--- src/rtl/exe_mem_pipe_reg.sv ---
`default_nettype none
// ============================================================================
// exe_mem_pipe_reg: EXE->MEM pipeline register with 2-entry skid buffer,
// flush, and forwarding taps.  Revision: 1.0
// ============================================================================
module exe_mem_pipe_reg #(
    parameter int DATA_W = 32,
    parameter int DEST_W = 4
) (
    input  logic              clk,
    input  logic              rst,
    input  logic              flush,
    input  logic              in_valid,
    output logic              in_ready,
    input  logic              WB_en_in,
    input  logic              MEM_R_EN_in,
    input  logic              MEM_W_EN_in,
    input  logic [DATA_W-1:0] ALU_result_in,
    input  logic [DATA_W-1:0] ST_val_in,
    input  logic [DEST_W-1:0] Dest_in,
    output logic              out_valid,
    input  logic              out_ready,
    output logic              WB_en_out,
    output logic              MEM_R_EN_out,
    output logic              MEM_W_EN_out,
    output logic [DATA_W-1:0] ALU_result_out,
    output logic [DATA_W-1:0] ST_val_out,
    output logic [DEST_W-1:0] Dest_out,
    output logic [1:0]        occupancy,
    output logic              fwd_valid,
    output logic [DEST_W-1:0] fwd_dest,
    output logic [DATA_W-1:0] fwd_data
);

    typedef struct packed {
        logic              wb;
        logic              mr;
        logic              mw;
        logic [DATA_W-1:0] alu;
        logic [DATA_W-1:0] st;
        logic [DEST_W-1:0] dest;
    } beat_t;

    beat_t main_q, main_d;
    beat_t skid_q, skid_d;
    logic  main_valid_q, main_valid_d;
    logic  skid_valid_q, skid_valid_d;

    beat_t in_beat;
    logic  acc;
    logic  deq;

    assign in_beat = '{wb:   WB_en_in,
                       mr:   MEM_R_EN_in,
                       mw:   MEM_W_EN_in,
                       alu:  ALU_result_in,
                       st:   ST_val_in,
                       dest: Dest_in};

    // in_ready comes straight off the skid flop so MEM stalls never reach EXE combinationally.
    assign in_ready = ~skid_valid_q;
    assign acc      = in_valid & in_ready;
    assign deq      = main_valid_q & out_ready;

    always_comb begin
        main_d       = main_q;
        skid_d       = skid_q;
        main_valid_d = main_valid_q;
        skid_valid_d = skid_valid_q;

        if (flush) begin
            main_valid_d = 1'b0;
            skid_valid_d = 1'b0;
            main_d.wb    = 1'b0;
            main_d.mr    = 1'b0;
            main_d.mw    = 1'b0;
            skid_d.wb    = 1'b0;
            skid_d.mr    = 1'b0;
            skid_d.mw    = 1'b0;
        end else if (!main_valid_q) begin
            if (acc) begin
                main_d       = in_beat;
                main_valid_d = 1'b1;
            end
        end else if (!skid_valid_q) begin
            if (deq && acc) begin
                main_d = in_beat;
            end else if (deq) begin
                main_valid_d = 1'b0;
            end else if (acc) begin
                skid_d       = in_beat;
                skid_valid_d = 1'b1;
            end
        end else if (deq) begin
            main_d       = skid_q;
            skid_valid_d = 1'b0;
        end
    end

    always_ff @(posedge clk or posedge rst) begin
        if (rst) begin
            main_q       <= '0;
            skid_q       <= '0;
            main_valid_q <= 1'b0;
            skid_valid_q <= 1'b0;
        end else begin
            main_q       <= main_d;
            skid_q       <= skid_d;
            main_valid_q <= main_valid_d;
            skid_valid_q <= skid_valid_d;
        end
    end

    // Control bits are masked so a bubble can never write back or touch memory.
    assign out_valid      = main_valid_q;
    assign WB_en_out      = main_q.wb & main_valid_q;
    assign MEM_R_EN_out   = main_q.mr & main_valid_q;
    assign MEM_W_EN_out   = main_q.mw & main_valid_q;
    assign ALU_result_out = main_q.alu;
    assign ST_val_out     = main_q.st;
    assign Dest_out       = main_q.dest;

    assign occupancy = {1'b0, main_valid_q} + {1'b0, skid_valid_q};

    assign fwd_valid = WB_en_out;
    assign fwd_dest  = main_q.dest;
    assign fwd_data  = main_q.alu;

endmodule
`default_nettype wire

--- config.mk ---
export PLATFORM = ihp-sg13g2
export DESIGN_NAME = exe_mem_pipe_reg
export DESIGN_NICKNAME = d
export VERILOG_FILES = /design/src/rtl/exe_mem_pipe_reg.sv
export SDC_FILE = /design/constraint.sdc
export NUM_CORES = 1
export LEC_CHECK = 0
export BUFFER_PORTS_ARGS = -buffer_cell sg13g2_buf_4
export CAP_MARGIN = 20
export CELL_PAD_IN_SITES_DETAIL_PLACEMENT = 2
export CELL_PAD_IN_SITES_GLOBAL_PLACEMENT = 2
export CORE_ASPECT_RATIO = 0.9
export CORE_MARGIN = 22
export CORE_UTILIZATION = 40
export DETAILED_ROUTE_END_ITERATION = 6
export PLACE_DENSITY = 0.89
export SLEW_MARGIN = 20
export SYNTH_ARGS = -nofsm -noshare
export SYNTH_HDL_FRONTEND = slang
export SYNTH_SLANG_ARGS = --single-unit
--- constraint.sdc ---
create_clock -name clk -period 8.1 [get_ports clk]
set_clock_uncertainty 0.05 [all_clocks]
set_input_delay 0.81 -clock clk [delete_from_list [all_inputs] [get_ports clk]]
set_output_delay 0.81 -clock clk [all_outputs]
set_load 0.02 [all_outputs]
## Word level (Yosys, flattened, before mapping)

Cells that the tools add are included.

- Input bits: 76
- Output and inout bits: 112
- Word-level logic and storage cells: 63
- Bits in registers: 144

- Bitwise gates (word level): 9
- Reductions and logical operators: 9
- $add $sub $neg: 1
- Eq/ne operators: 7
- Mux-type cells: 23

Operator list:

| cell | number |
|---|---|
| 2-to-1 mux 71 bit | 10 |
| 2-to-1 mux 1 bit | 11 |
| 2-to-1 mux 3 bit | 2 |
| != test 2 bit (second input constant) | 3 |
| AND reduction 6 bit | 1 |
| nonzero test 2 bit | 3 |
| AND 1 bit | 5 |
| AND reduction 5 bit | 1 |
| != test 4 x 2 -> 1 bit (second input constant) | 1 |
| != test 4 x 3 -> 1 bit (second input constant) | 1 |
| NOT 1 bit | 4 |
| AND reduction 4 bit | 1 |
| != test 3 x 1 -> 1 bit (second input constant) | 1 |
| != test 3 x 2 -> 1 bit (second input constant) | 1 |
| AND reduction 3 bit | 1 |
| nonzero test 3 bit | 1 |
| adder 1 x 1 -> 2 bit | 1 |
| logical AND 1 bit | 1 |

## Depth between registers and ports, before layout

Gate-level depths: netlist (run 1).

- Word-level depth: 8
- Depth in mapped cells: 7
- Depth with buffers taken out: 4

## Worst setup path after synthesis (run 1)

Ideal clock, no wire load.

- Path kind: in2reg
- Start point: in out_ready
- End point: reg skid_q[10] in the netlist's numbering
- Setup slack: 6.438 ns
- Arrival time: 1.490 ns
- Stages: 7
- Data required time: 7.928 ns
- Library setup time: 0.122 ns
- Path through: nand2b_1 -> buf_8 -> nor3_2 -> buf_8 -> buf_16 -> buf_16 -> mux2_1

- Longest elaborated chain between the ends: 4
- Elaborated cells between the ends (all ways): 5
- Those cells by class: bitwise: 3; reduce/logical: 2

Ends and longest elaborated chain:

| item | line | source |
|---|---|---|
| start, declared | 22 | `input logic out_ready,` |
| AND 1 bit * | 63 | `assign deq = main_valid_q & out_ready;` |
| logical AND 1 bit | 86 | `if (deq && acc) begin` |
| NOT 1 bit (no line) | - |  |
| AND reduction 6 bit (no line) * | - |  |
| end signal, assigned | 108 | `skid_q <= skid_d;` |
| end, declared | 45 | `beat_t skid_q, skid_d;` |

Mark *: on every way between the ends. The rest lies on a longest branch, timed or not.
A chain may end at the register's enable or synchronous reset.

## Worst setup path after layout (run 1)

- Start point: in out_ready
- End point: reg skid_q[8] in the netlist's numbering

The elaborated chain is that of the path after synthesis.

==> results.rst, run 1 <==
.. list-table::
   :header-rows: 1

   * - Metric
     - Value
   * - Number of antenna-violating nets in the routed design
     - 0
   * - Starting Density
     - 40.81%
   * - Worst setup SP type
     - primary input
   * - Violated checks
     - max-fanout violations
   * - Setup TNS
     - 0 ps
   * - Type of the worst setup path
     - in -> reg
   * - Count of cells resized by post-cts repair
     - 0
   * - Post-layout nets
     - 763
   * - Peak fanout along the critical path
     - 8
   * - Final core occ
     - 50.93%
   * - Critical Path AT
     - 2510 ps
   * - Antenna diode count
     - 0
   * - Leakage power figure
     - 1104 nW
   * - Total number of placement rows
     - 44
   * - Yosys Warn Count
     - 1
   * - Non-Filler Instances
     - 701
   * - Total power per unit cell area
     - 155.4 nW/um2
   * - Number of levels in the clock H-tree
     - 5
   * - Worst hold path startpoint
     - skid_q[70]
   * - Cell with the largest stage delay on the worst path
     - sg13g2_nor3_2
   * - Reg2Reg Setup Slack
     - 5930 ps
   * - Launch instance of the worst register-to-register path
     - out_valid
   * - Status
     - finished with violations
   * - Total nets after synthesis
     - 602
   * - P&R area growth vs syn
     - 24.80%
   * - Final estimated routing congestion in global placement
     - 0.5905
   * - Slew @ Worst Pin
     - 356.3 ps
   * - Data required time at the worst endpoint
     - 8290 ps
   * - Horizontal die dimension
     - 232.4 um
   * - Clock buffers created by TritonCTS
     - 49
   * - Clock Path Buffers
     - 3
   * - Critical path endpoint category
     - flip-flop
   * - Post-Syn Area
     - 12,770 um2
   * - Post-Synthesis Mean Instance Area
     - 24.28 um2
   * - Max-capacitance violation count
     - 0
   * - Number of top-level design ports
     - 188
   * - Crit-path most repeated cell
     - sg13g2_buf_1
   * - Cells after Synth
     - 526
   * - Number of tap instances
     - 0
   * - Routed length per placed instance
     - 37.74 um
   * - Endpoint of the worst register-to-register path
     - ST_val_out[19]
   * - Remaining DRCs
     - 0
   * - Vias per cell
     - 6.046
   * - Iteration-0 DRC Markers
     - 143
   * - Wl on Metal2
     - 15.13 mm
   * - First-pass GRT wire length
     - 39.59 mm
   * - Slew Viols, Final
     - 0
   * - Placed instance count
     - 636
   * - Antenna violations before repair
     - 0
   * - Hold Crit Class
     - reg -> reg
   * - Worst R2R Path Depth
     - 8
   * - Buffers on Ports
     - 187
   * - Global route overflow
     - 0
   * - Wire length on Metal4
     - 137 um
   * - Number of distinct library cell variants in the gate-level netlist after synthesis
     - 24
   * - Worst path cell trace
     - buf_4, nand2b_1, nor3_2, buf_1, buf_1, buf_1, buf_1, mux2_2
   * - Total number of clock tree sinks
     - 144
   * - Detailed Routing Iterations Pass 1
     - 4
   * - Height of the die
     - 213.5 um
   * - Seq cells post-synth
     - 144
   * - Maximum achievable frequency
     - 0.4307 GHz
   * - Hold Path End
     - skid_q[70]
   * - Commonest cells after routing, fill and taps aside
     - 196 x sg13g2_mux2_1, 187 x sg13g2_buf_4, 144 x sg13g2_dfrbpq_1, 56 x sg13g2_buf_1, 33 x sg13g2_buf_8
   * - Detailed-routed wire length on Metal3
     - 11.19 mm
   * - CTS root buffer
     - sg13g2_buf_8
   * - Slew headroom
     - 85.79%
   * - Final Hold Violating Endpoints
     - 0
   * - GRT Resource Usage Total
     - 7.160%
   * - Highest ir drop seen on vdd
     - 1.214 mV
   * - Wire length after detailed routing
     - 26.46 mm
   * - RSZ-0062 raised after global routing
     - false
   * - Clk Latency, worst-skew pair
     - 370 ps
   * - Largest stage delay, worst path
     - 290 ps
   * - Proportion of synthesized chip area in sequential cells
     - 55.24%
   * - Layout Cell Area excl Fill
     - 15,940 um2
   * - Pin count of the biggest net entering global routing
     - 17
   * - Final setup fails
     - 0
   * - Area after detailed placement
     - 14,350 um2
   * - Number of max-fanout violations in the final report
     - 1
   * - Depth of the worst hold-timing path
     - 1
   * - Min cycle time layout
     - 2322 ps
   * - Clock slew seen by the registers of the worst setup and hold paths
     - 20 ps
   * - Total via count in the routed design
     - 4,238
   * - Number of hold buffers added after CTS
     - 0
   * - Share of post-route cells with drive strength above 1
     - 35.38%
   * - Vias in the first global route
     - 4,922
   * - HPWL reported at the end of detailed placement
     - 20.73 mm
   * - Core footprint
     - 31,290 um2
   * - Die outline area
     - 49,610 um2
   * - Final clock period utilization by the worst path
     - 28.66%
   * - Post-CTS setup buffers
     - 0
   * - Clock tree from TritonCTS
     - done
   * - Most common cell after layout, fill and taps aside
     - sg13g2_mux2_1
## synth_stat cells (all sizes together)
master	n	area, um2
nand3b	1	12.70
a21o	6	76.20
nor4	3	32.66
o21ai	4	36.29
and2	3	27.22
inv	7	39.92
nand2	2	14.52
nor3	1	16.33
nand2b	5	50.80
dfrbpq	144	7054
a221oi	1	14.52
mux2	205	3736
nor2b	2	18.14
buf	133	1544
and3	3	38.10
xor2	1	14.52
a21oi	5	45.36
## how the worst max path moves through the flow
stage / start / end / slack [ps] / cells past startpoint
4_1_cts: out_ready / skid_q[8] / 5770 / 8
3_5_place_dp: out_ready / skid_q[8] / 5390 / 8
6_report: out_ready / skid_q[8] / 5780 / 8
3_3_place_gp: out_ready / skid_q[9] / 5560 / 8
2_1_floorplan: rst / ALU_result_out[0] / 4580 / 1
5_1_grt: out_ready / skid_q[9] / 5620 / 8
## state kept, by name, summed over array words and instances, names as in the netlist
register and cells:
ALU_result_out 32, Dest_out 4, ST_val_out 32, main_q 3
out_valid 1, skid_q 71, skid_valid_q 1
## cells by family after synthesis
group	Yosys count	synth area share, %
muxes	205	29.25
and+or+nand+nor	20	1.648
DFF	144	55.24
buffers and inverters	140	12.40
AOI/OAI and AO/OA	16	1.350
xor gates and xnor gates	1	0.1137
## per-layer routing
metal / up-vias / share of wire, % / global-route usage, %
Metal1: 2175 / - / -
Metal2: 2039 / 57 / 18.61
Metal3: 24 / 42 / 10.95
Metal4: 0 / 0.52 / 0
Metal5: - / 0 / 0
## through the flow
| stage | power, mW | hold slack (ps) | worst slack [ps] |
|---|---|---|---|
| after global placement | 1.621 | 251.5 | 5557 |
| after floorplan | 1.483 | 239.9 | 4576 |
| after detailed placement | 1.638 | 250.4 | 5387 |
| after global routing | 2.564 | 261.8 | 5617 |
| after CTS | 2.496 | 257.3 | 5770 |
| final | 2.476 | 256.7 | 5778 |
## area by class of cell
type	instances	area, um2
Clock buffer	49	1504
Clock inverter	16	87.09
Fill cell	1736	15360
Inverter	7	39.92
Multi-Input combinational cell	242	4133
Sequential cell	144	7054
Timing Repair Buffer	243	3121
## power breakdown
| group | switching [mW] | internal [mW] |
|---|---|---|
| logic | 0.156 | 0.221 |
| clock network | 0.258 | 0.591 |
| registers | 0.0721 | 1.18 |
| total | 0.486 | 1.99 |
## critical path, delay by kind of cell
family | cells | cell delay (ps)
AND/OR/NAND/NOR | 2 | 500
multiplexers | 1 | 230
buffers and inverters | 5 | 960
(Power assumes the default switching activity.)
==> run 2: changes to the inputs <==
- CORE_UTILIZATION: 40 -> 38
- PLACE_DENSITY: 0.89 -> 0.85
- clock period: 8.1 -> 2.4 ns (I/O delays scaled with it)
==> results.rst, run 2 (synthesized netlist as in run 1, its figures left out) <==
.. list-table::
   :header-rows: 1

   * - Metric
     - Value
   * - Launch instance of the worst register-to-register path
     - skid_valid_q (was out_valid)
   * - Total power per unit cell area
     - 510.5 nW/um2 (was 155.4 nW/um2)
   * - Area of combinational cells with multiple inputs
     - 4133 um2 (unchanged)
   * - Core footprint
     - 32,820 um2 (was 31,290 um2)
   * - Clock slew seen by the registers of the worst setup and hold paths
     - 20 ps (about the same)
   * - HPWL reported at the end of detailed placement
     - 21.71 mm (was 20.73 mm)
   * - Status
     - finished with violations (unchanged)
   * - Post-CTS setup buffers
     - 0 (unchanged)
   * - Total number of placement rows
     - 45 (was 44)
   * - Number of levels in the clock H-tree
     - 5 (unchanged)
   * - Buffers on Ports
     - 187 (unchanged)
   * - Maximum achievable frequency
     - 0.5963 GHz
   * - Clock buffers created by TritonCTS
     - 49 (unchanged)
   * - Vias in the first global route
     - 5,112 (was 4,922)
   * - Reg2Reg Setup Slack
     - 760 ps (was 5930 ps)
   * - Final setup fails
     - 0 (unchanged)
   * - Critical path endpoint category
     - output pin (was flip-flop)
   * - Highest ir drop seen on vdd
     - 6.054 mV (was 1.214 mV)
   * - Slew headroom
     - 83.42% (was 85.79%)
   * - P&R area growth vs syn
     - 28.81% (was 24.80%)
   * - Number of tap instances
     - 0 (unchanged)
   * - Number of antenna-violating nets in the routed design
     - 0 (unchanged)
   * - Overall power
     - 8.399 mW (was 2.476 mW)
   * - Clock tree from TritonCTS
     - done (unchanged)
   * - Critical Path AT
     - 1390 ps (was 2510 ps)
   * - Peak fanout along the critical path
     - 6 (was 8)
   * - Violated checks
     - max-fanout violations (unchanged)
   * - Pin count of the biggest net entering global routing
     - 17 (unchanged)
   * - Iteration-0 DRC Markers
     - 91 (was 143)
   * - Leakage power figure
     - 1174 nW (was 1104 nW)
   * - Endpoint of the worst register-to-register path
     - ALU_result_out[19] (was ST_val_out[19])
   * - Setup TNS
     - 0 ps (unchanged)
   * - Final Hold Violating Endpoints
     - 0 (unchanged)
   * - Most common cell after layout, fill and taps aside
     - sg13g2_mux2_1 (unchanged)
   * - Sequential standard cell area
     - 7054 um2 (unchanged)
   * - Global route overflow
     - 0 (unchanged)
   * - Post-layout nets
     - 794 (was 763)
   * - Filler Cells Inserted
     - 1,859 (was 1,736)
   * - Hold Crit Class
     - in -> reg (was reg -> reg)
   * - Starting Density
     - 38.91% (was 40.81%)
   * - Worst setup path endpoint
     - occupancy[1] (was skid_q[8])
   * - Height of the die
     - 217.9 um (was 213.5 um)
   * - Clock Path Buffers
     - 3 (unchanged)
   * - Remaining DRCs
     - 0 (unchanged)
   * - Routed length per placed instance
     - 37.89 um (was 37.74 um)
   * - Share of post-route cells with drive strength above 1
     - 35.52% (was 35.38%)
   * - GRT Resource Usage Total
     - 7.158% (was 7.160%)
   * - Number of max-fanout violations in the final report
     - 1 (unchanged)
   * - First-pass GRT wire length
     - 41.49 mm (was 39.59 mm)
   * - Slew Viols, Final
     - 0 (unchanged)
   * - Wire length on Metal4
     - 81 um (was 137 um)
   * - Worst hold margin
     - 23.31 ps (was 256.7 ps)
   * - Detailed-routed wire length on Metal3
     - 12.06 mm (was 11.19 mm)
   * - CTS root buffer
     - sg13g2_buf_8 (unchanged)
   * - Antenna violations before repair
     - 0 (unchanged)
   * - Worst R2R Path Depth
     - 6 (was 8)
   * - Horizontal die dimension
     - 237.2 um (was 232.4 um)
   * - Slew @ Worst Pin
     - 415.8 ps (was 356.3 ps)
   * - Wl on Metal2
     - 15.60 mm (was 15.13 mm)
   * - Clk Latency, worst-skew pair
     - 370 ps (about the same)
   * - Number of top-level design ports
     - 188 (unchanged)
   * - Vias per cell
     - 5.887 (was 6.046)
   * - Detailed Routing Iterations Pass 1
     - 4 (unchanged)
   * - Count of cells resized by post-cts repair
     - 0 (unchanged)
   * - CP Launch Point
     - skid_valid_q (was out_ready)
   * - Max-capacitance violation count
     - 0 (unchanged)
   * - Final estimated routing congestion in global placement
     - 0.5588 (was 0.5905)
   * - Number of hold buffers added after CTS
     - 13 (was 0)
   * - Antenna diode count
     - 0 (unchanged)
   * - Die outline area
     - 51,700 um2 (was 49,610 um2)
   * - Commonest cells after routing, fill and taps aside
     - 196 x sg13g2_mux2_1, 188 x sg13g2_buf_4, 144 x sg13g2_dfrbpq_1, 49 x sg13g2_buf_1, 34 x sg13g2_buf_8 (was 196 x sg13g2_mux2_1, 187 x sg13g2_buf_4, 144 x sg13g2_dfrbpq_1, 56 x sg13g2_buf_1, 33 x sg13g2_buf_8)
   * - Max reg flops
     - 71 (unchanged)
   * - Min cycle time layout
     - 1677 ps
   * - Largest Register
     - skid_q (unchanged)
   * - Total via count in the routed design
     - 4,309 (was 4,238)
   * - Data required time at the worst endpoint
     - 2110 ps (was 8290 ps)
   * - Final clock period utilization by the worst path
     - 69.88%
   * - Worst setup SP type
     - flip-flop (was primary input)
   * - Wire length after detailed routing
     - 27.73 mm (was 26.46 mm)
   * - RSZ-0062 raised after global routing
     - false (unchanged)
   * - Total number of clock tree sinks
     - 144 (unchanged)
   * - Type of the worst setup path
     - reg -> out (was in -> reg)
   * - Final core occ
     - 50.12% (was 50.93%)
## run 2: worst min path at each step
stage / start / endpoint / slack, ps / cells past startpoint
2_1_floorplan: skid_q[68] / skid_q[68] / 240 / 1
4_1_cts: ALU_result_in[5] / skid_q[41] / 0.04 / 2
3_5_place_dp: skid_q[69] / skid_q[69] / 260 / 1
5_1_grt: ST_val_in[14] / skid_q[18] / 0.4 / 2
6_report: ALU_result_in[1] / skid_q[37] / 20 / 2
3_3_place_gp: skid_q[69] / skid_q[69] / 250 / 1
## run 2: metrics by stage
step	cells	area, um2	setup slack [ps]
finish	732	16450	722.9
global route	732	16450	527.7
CTS	718	16220	613.9
detailed placement	640	14420	720.6
global placement	640	14420	777.6
floorplan	526	12770	647.9
## run 2: final cells by class
cell class              count  share of cell area [%]
inverters                   7                  0.2537
clock inverters            16                  0.5294
clock buffers              49                   9.143
repair buffers            274                   22.07
multi-input cells         242                   25.12
flip-flops and latches    144                   42.88
## run 2: critical path: stages (launching register included)
cell and delay (ps):
sg13g2_dfrbpq_1 230, sg13g2_buf_1 160, sg13g2_nand2_1 150, sg13g2_inv_2 130
sg13g2_buf_1 190, sg13g2_buf_4 150
## run 2: power breakdown
group	total, mW	switching (mW)	internal, mW
sequential	4.23	0.252	3.97
combinational	1.31	0.541	0.773
clock	2.86	0.864	1.99
total	8.40	1.66	6.74
## run 2: per-layer routing
layer,track usage (%),share of wire [%],up-vias
Metal5,0,0,-
Metal4,0,0.29,0
Metal3,11.60,43,11
Metal2,17.59,56,2053
Metal1,-,-,2245
==> run 3: changes to the inputs <==
- clock period: 2.4 -> 1.6 ns (I/O delays scaled with it)
==> results.rst, run 3 (synthesized netlist as in run 1, its figures left out) <==
.. list-table::
   :header-rows: 1

   * - Metric
     - Value
   * - GR peak layer
     - Metal2 (unchanged)
   * - Core footprint
     - 32,820 um2 (unchanged)
   * - Wire length after detailed routing
     - 30.67 mm (was 27.73 mm)
   * - Peak fanout along the critical path
     - 8 (was 6)
   * - Final estimated routing congestion in global placement
     - 0.5609 (was 0.5588)
   * - Starting Density
     - 38.91% (unchanged)
   * - Horizontal die dimension
     - 237.2 um (unchanged)
   * - Metal4 Use GR
     - 0% (unchanged)
   * - Max reg flops
     - 71 (unchanged)
   * - Non-Filler Instances
     - 792 (was 732)
   * - Overall power
     - 12.77 mW (was 8.399 mW)
   * - Final worst setup slack
     - 191.3 ps (was 722.9 ps)
   * - Leakage power figure
     - 1138 nW (was 1174 nW)
   * - Clock tree from TritonCTS
     - done (unchanged)
   * - Layout Cell Area excl Fill
     - 17,390 um2 (was 16,450 um2)
   * - Vias in the first global route
     - 5,492 (was 5,112)
   * - Final Hold Violating Endpoints
     - 0 (unchanged)
   * - Maximum achievable frequency
     - 0.7099 GHz
   * - Crit-path most repeated cell
     - sg13g2_buf_4 (was sg13g2_buf_1)
   * - Total number of placement rows
     - 45 (unchanged)
   * - Antenna violations before repair
     - 0 (unchanged)
   * - Total number of clock tree sinks
     - 144 (unchanged)
   * - Number of max-fanout violations in the final report
     - 1 (unchanged)
   * - Critical path endpoint category
     - output pin (unchanged)
   * - Final setup fails
     - 0 (unchanged)
   * - Min cycle time layout
     - 1409 ps
   * - Routed length per placed instance
     - 38.73 um (was 37.89 um)
   * - Clock Path Buffers
     - 3 (unchanged)
   * - Worst path cell trace
     - nand2_2, inv_2, buf_4, buf_1, buf_4 (was buf_1, nand2_1, inv_2, buf_1, buf_4)
   * - Number of tap instances
     - 0 (unchanged)
   * - Clock buffers created by TritonCTS
     - 49 (unchanged)
   * - Critical Path AT
     - 1200 ps (was 1390 ps)
   * - Sequential standard cell area
     - 7058 um2 (was 7054 um2)
   * - Violated checks
     - max-fanout violations (unchanged)
   * - Slew headroom
     - 88.86% (was 83.42%)
   * - Area of combinational cells with multiple inputs
     - 4142 um2 (was 4133 um2)
   * - Hold Crit Class
     - in -> reg (unchanged)
   * - Highest ir drop seen on vdd
     - 13.31 mV (was 6.054 mV)
   * - Placed instance count
     - 652 (was 640)
   * - Share of post-route cells with drive strength above 1
     - 33.96% (was 35.52%)
   * - Post-layout nets
     - 854 (was 794)
   * - Iteration-0 DRC Markers
     - 146 (was 91)
   * - Filler Cells Inserted
     - 1,786 (was 1,859)
   * - Global route overflow
     - 0 (unchanged)
   * - Clock slew seen by the registers of the worst setup and hold paths
     - 30 ps (was 20 ps)
   * - HPWL reported at the end of detailed placement
     - 21.22 mm (was 21.71 mm)
   * - Cell class contributing the biggest share of worst-path delay
     - buffers and inverters (unchanged)
   * - Metal2 track utilization from global routing
     - 20.62% (was 17.59%)
   * - Number of antenna-violating nets in the routed design
     - 0 (unchanged)
   * - Slew @ Worst Pin
     - 279.4 ps (was 415.8 ps)
   * - Fraction of Metal3 tracks used by global routing
     - 12.03% (was 11.60%)
   * - Final clock period utilization by the worst path
     - 88.04%
   * - Detailed Routing Iterations Pass 1
     - 4 (unchanged)
   * - P&R area growth vs syn
     - 36.17% (was 28.81%)
   * - Total via count in the routed design
     - 4,587 (was 4,309)
   * - Most common cell after layout, fill and taps aside
     - sg13g2_mux2_1 (unchanged)
   * - Largest stage delay, worst path
     - 230 ps (about the same)
   * - Setup TNS
     - 0 ps (unchanged)
   * - Clk Latency, worst-skew pair
     - 370 ps (about the same)
   * - Worst setup SP type
     - flip-flop (unchanged)
   * - First-pass GRT wire length
     - 45.66 mm (was 41.49 mm)
   * - Largest Register
     - skid_q (unchanged)
   * - RSZ-0062 raised after global routing
     - false (unchanged)
   * - Commonest cells after routing, fill and taps aside
     - 196 x sg13g2_mux2_1, 188 x sg13g2_buf_4, 142 x sg13g2_dfrbpq_1, 75 x sg13g2_dlygate4sd3_1, 56 x sg13g2_buf_1 (was 196 x sg13g2_mux2_1, 188 x sg13g2_buf_4, 144 x sg13g2_dfrbpq_1, 49 x sg13g2_buf_1, 34 x sg13g2_buf_8)
   * - Type of the worst setup path
     - reg -> out (unchanged)
   * - Buffers on Ports
     - 187 (unchanged)
   * - Pin count of the biggest net entering global routing
     - 17 (unchanged)
   * - Buf+Inv Stages, Crit Path
     - 4 (unchanged)
   * - Cell with the largest stage delay on the worst path
     - sg13g2_dfrbpq_2 (was sg13g2_dfrbpq_1)
   * - Status
     - finished with violations (unchanged)
   * - Height of the die
     - 217.9 um (unchanged)
   * - Slew Viols, Final
     - 0 (unchanged)
   * - Die outline area
     - 51,700 um2 (unchanged)
   * - Area after detailed placement
     - 14,560 um2 (was 14,420 um2)
   * - Vias per cell
     - 5.792 (was 5.887)
   * - Antenna diode count
     - 0 (unchanged)
   * - Number of levels in the clock H-tree
     - 5 (unchanged)
   * - Total power per unit cell area
     - 734.3 nW/um2 (was 510.5 nW/um2)
   * - Remaining DRCs
     - 0 (unchanged)
   * - CTS root buffer
     - sg13g2_buf_8 (unchanged)
   * - GRT Resource Usage Total
     - 7.951% (was 7.158%)
   * - Max-capacitance violation count
     - 0 (unchanged)
   * - Worst hold margin
     - 49.09 ps (was 23.31 ps)
   * - Post-Place Setup Slack
     - 121.7 ps (was 720.6 ps)
   * - Number of top-level design ports
     - 188 (unchanged)
   * - Final core occ
     - 52.99% (was 50.12%)
   * - Data required time at the worst endpoint
     - 1390 ps (was 2110 ps)
run 3: changes by cell type in the layout (fill, tap and decap cells not counted), moves of 2 or more:
cell                  change
sg13g2_buf_1              +7
sg13g2_buf_2              +2
sg13g2_buf_8              +3
sg13g2_dfrbpq_1           -2
sg13g2_dfrbpq_2           +2
sg13g2_dlygate4sd3_1     +48
run 3: worst min-delay path: stages:
cell             delay [ps]
sg13g2_buf_4             70
sg13g2_nand2b_2          60
sg13g2_nor4_1            60
sg13g2_a21o_1            80
run 3: path summary, 6_finish.rpt:
check	endpoint	from	slack [ps]	cells after the start
min reg2reg	skid_q[69]	skid_q[69]	270	1
max	occupancy[1]	out_valid	190	5
max reg2reg	skid_q[30]	skid_valid_q	250	5
min in group asynchronous	ALU_result_out[4]	rst	100	3
min	skid_q[68]	in_valid	50	4
max in group asynchronous	ST_val_out[8]	rst	960	4
run 3: area by class of cell:
class | count | area share [%]
clock inverter | 16 | 0.5008
multi-input combinational | 242 | 23.82
inverter | 7 | 0.2608
timing repair buffer | 334 | 26.19
clock buffer | 49 | 8.649
sequential | 144 | 40.58
run 3: repair_timing:
item,in CTS,in global routing
endpoints found under the hold margin,76,0
resized for setup,0,4
hold buffers,75,0
endpoints found under the setup margin,0,12
setup buffers,0,0
run 3: metal layers:
| metal | vias to the layer above | wire (um) |
|---|---|---|
| Metal5 | - | 0 |
| Metal1 | 2369 | - |
| Metal2 | 2210 | 17930 |
| Metal4 | 0 | 44 |
| Metal3 | 8 | 12700 |
run 3: power breakdown:
part | switching, mW | internal [mW]
clock | 1.34 | 2.99
combinational | 0.851 | 1.24
sequential | 0.394 | 5.96
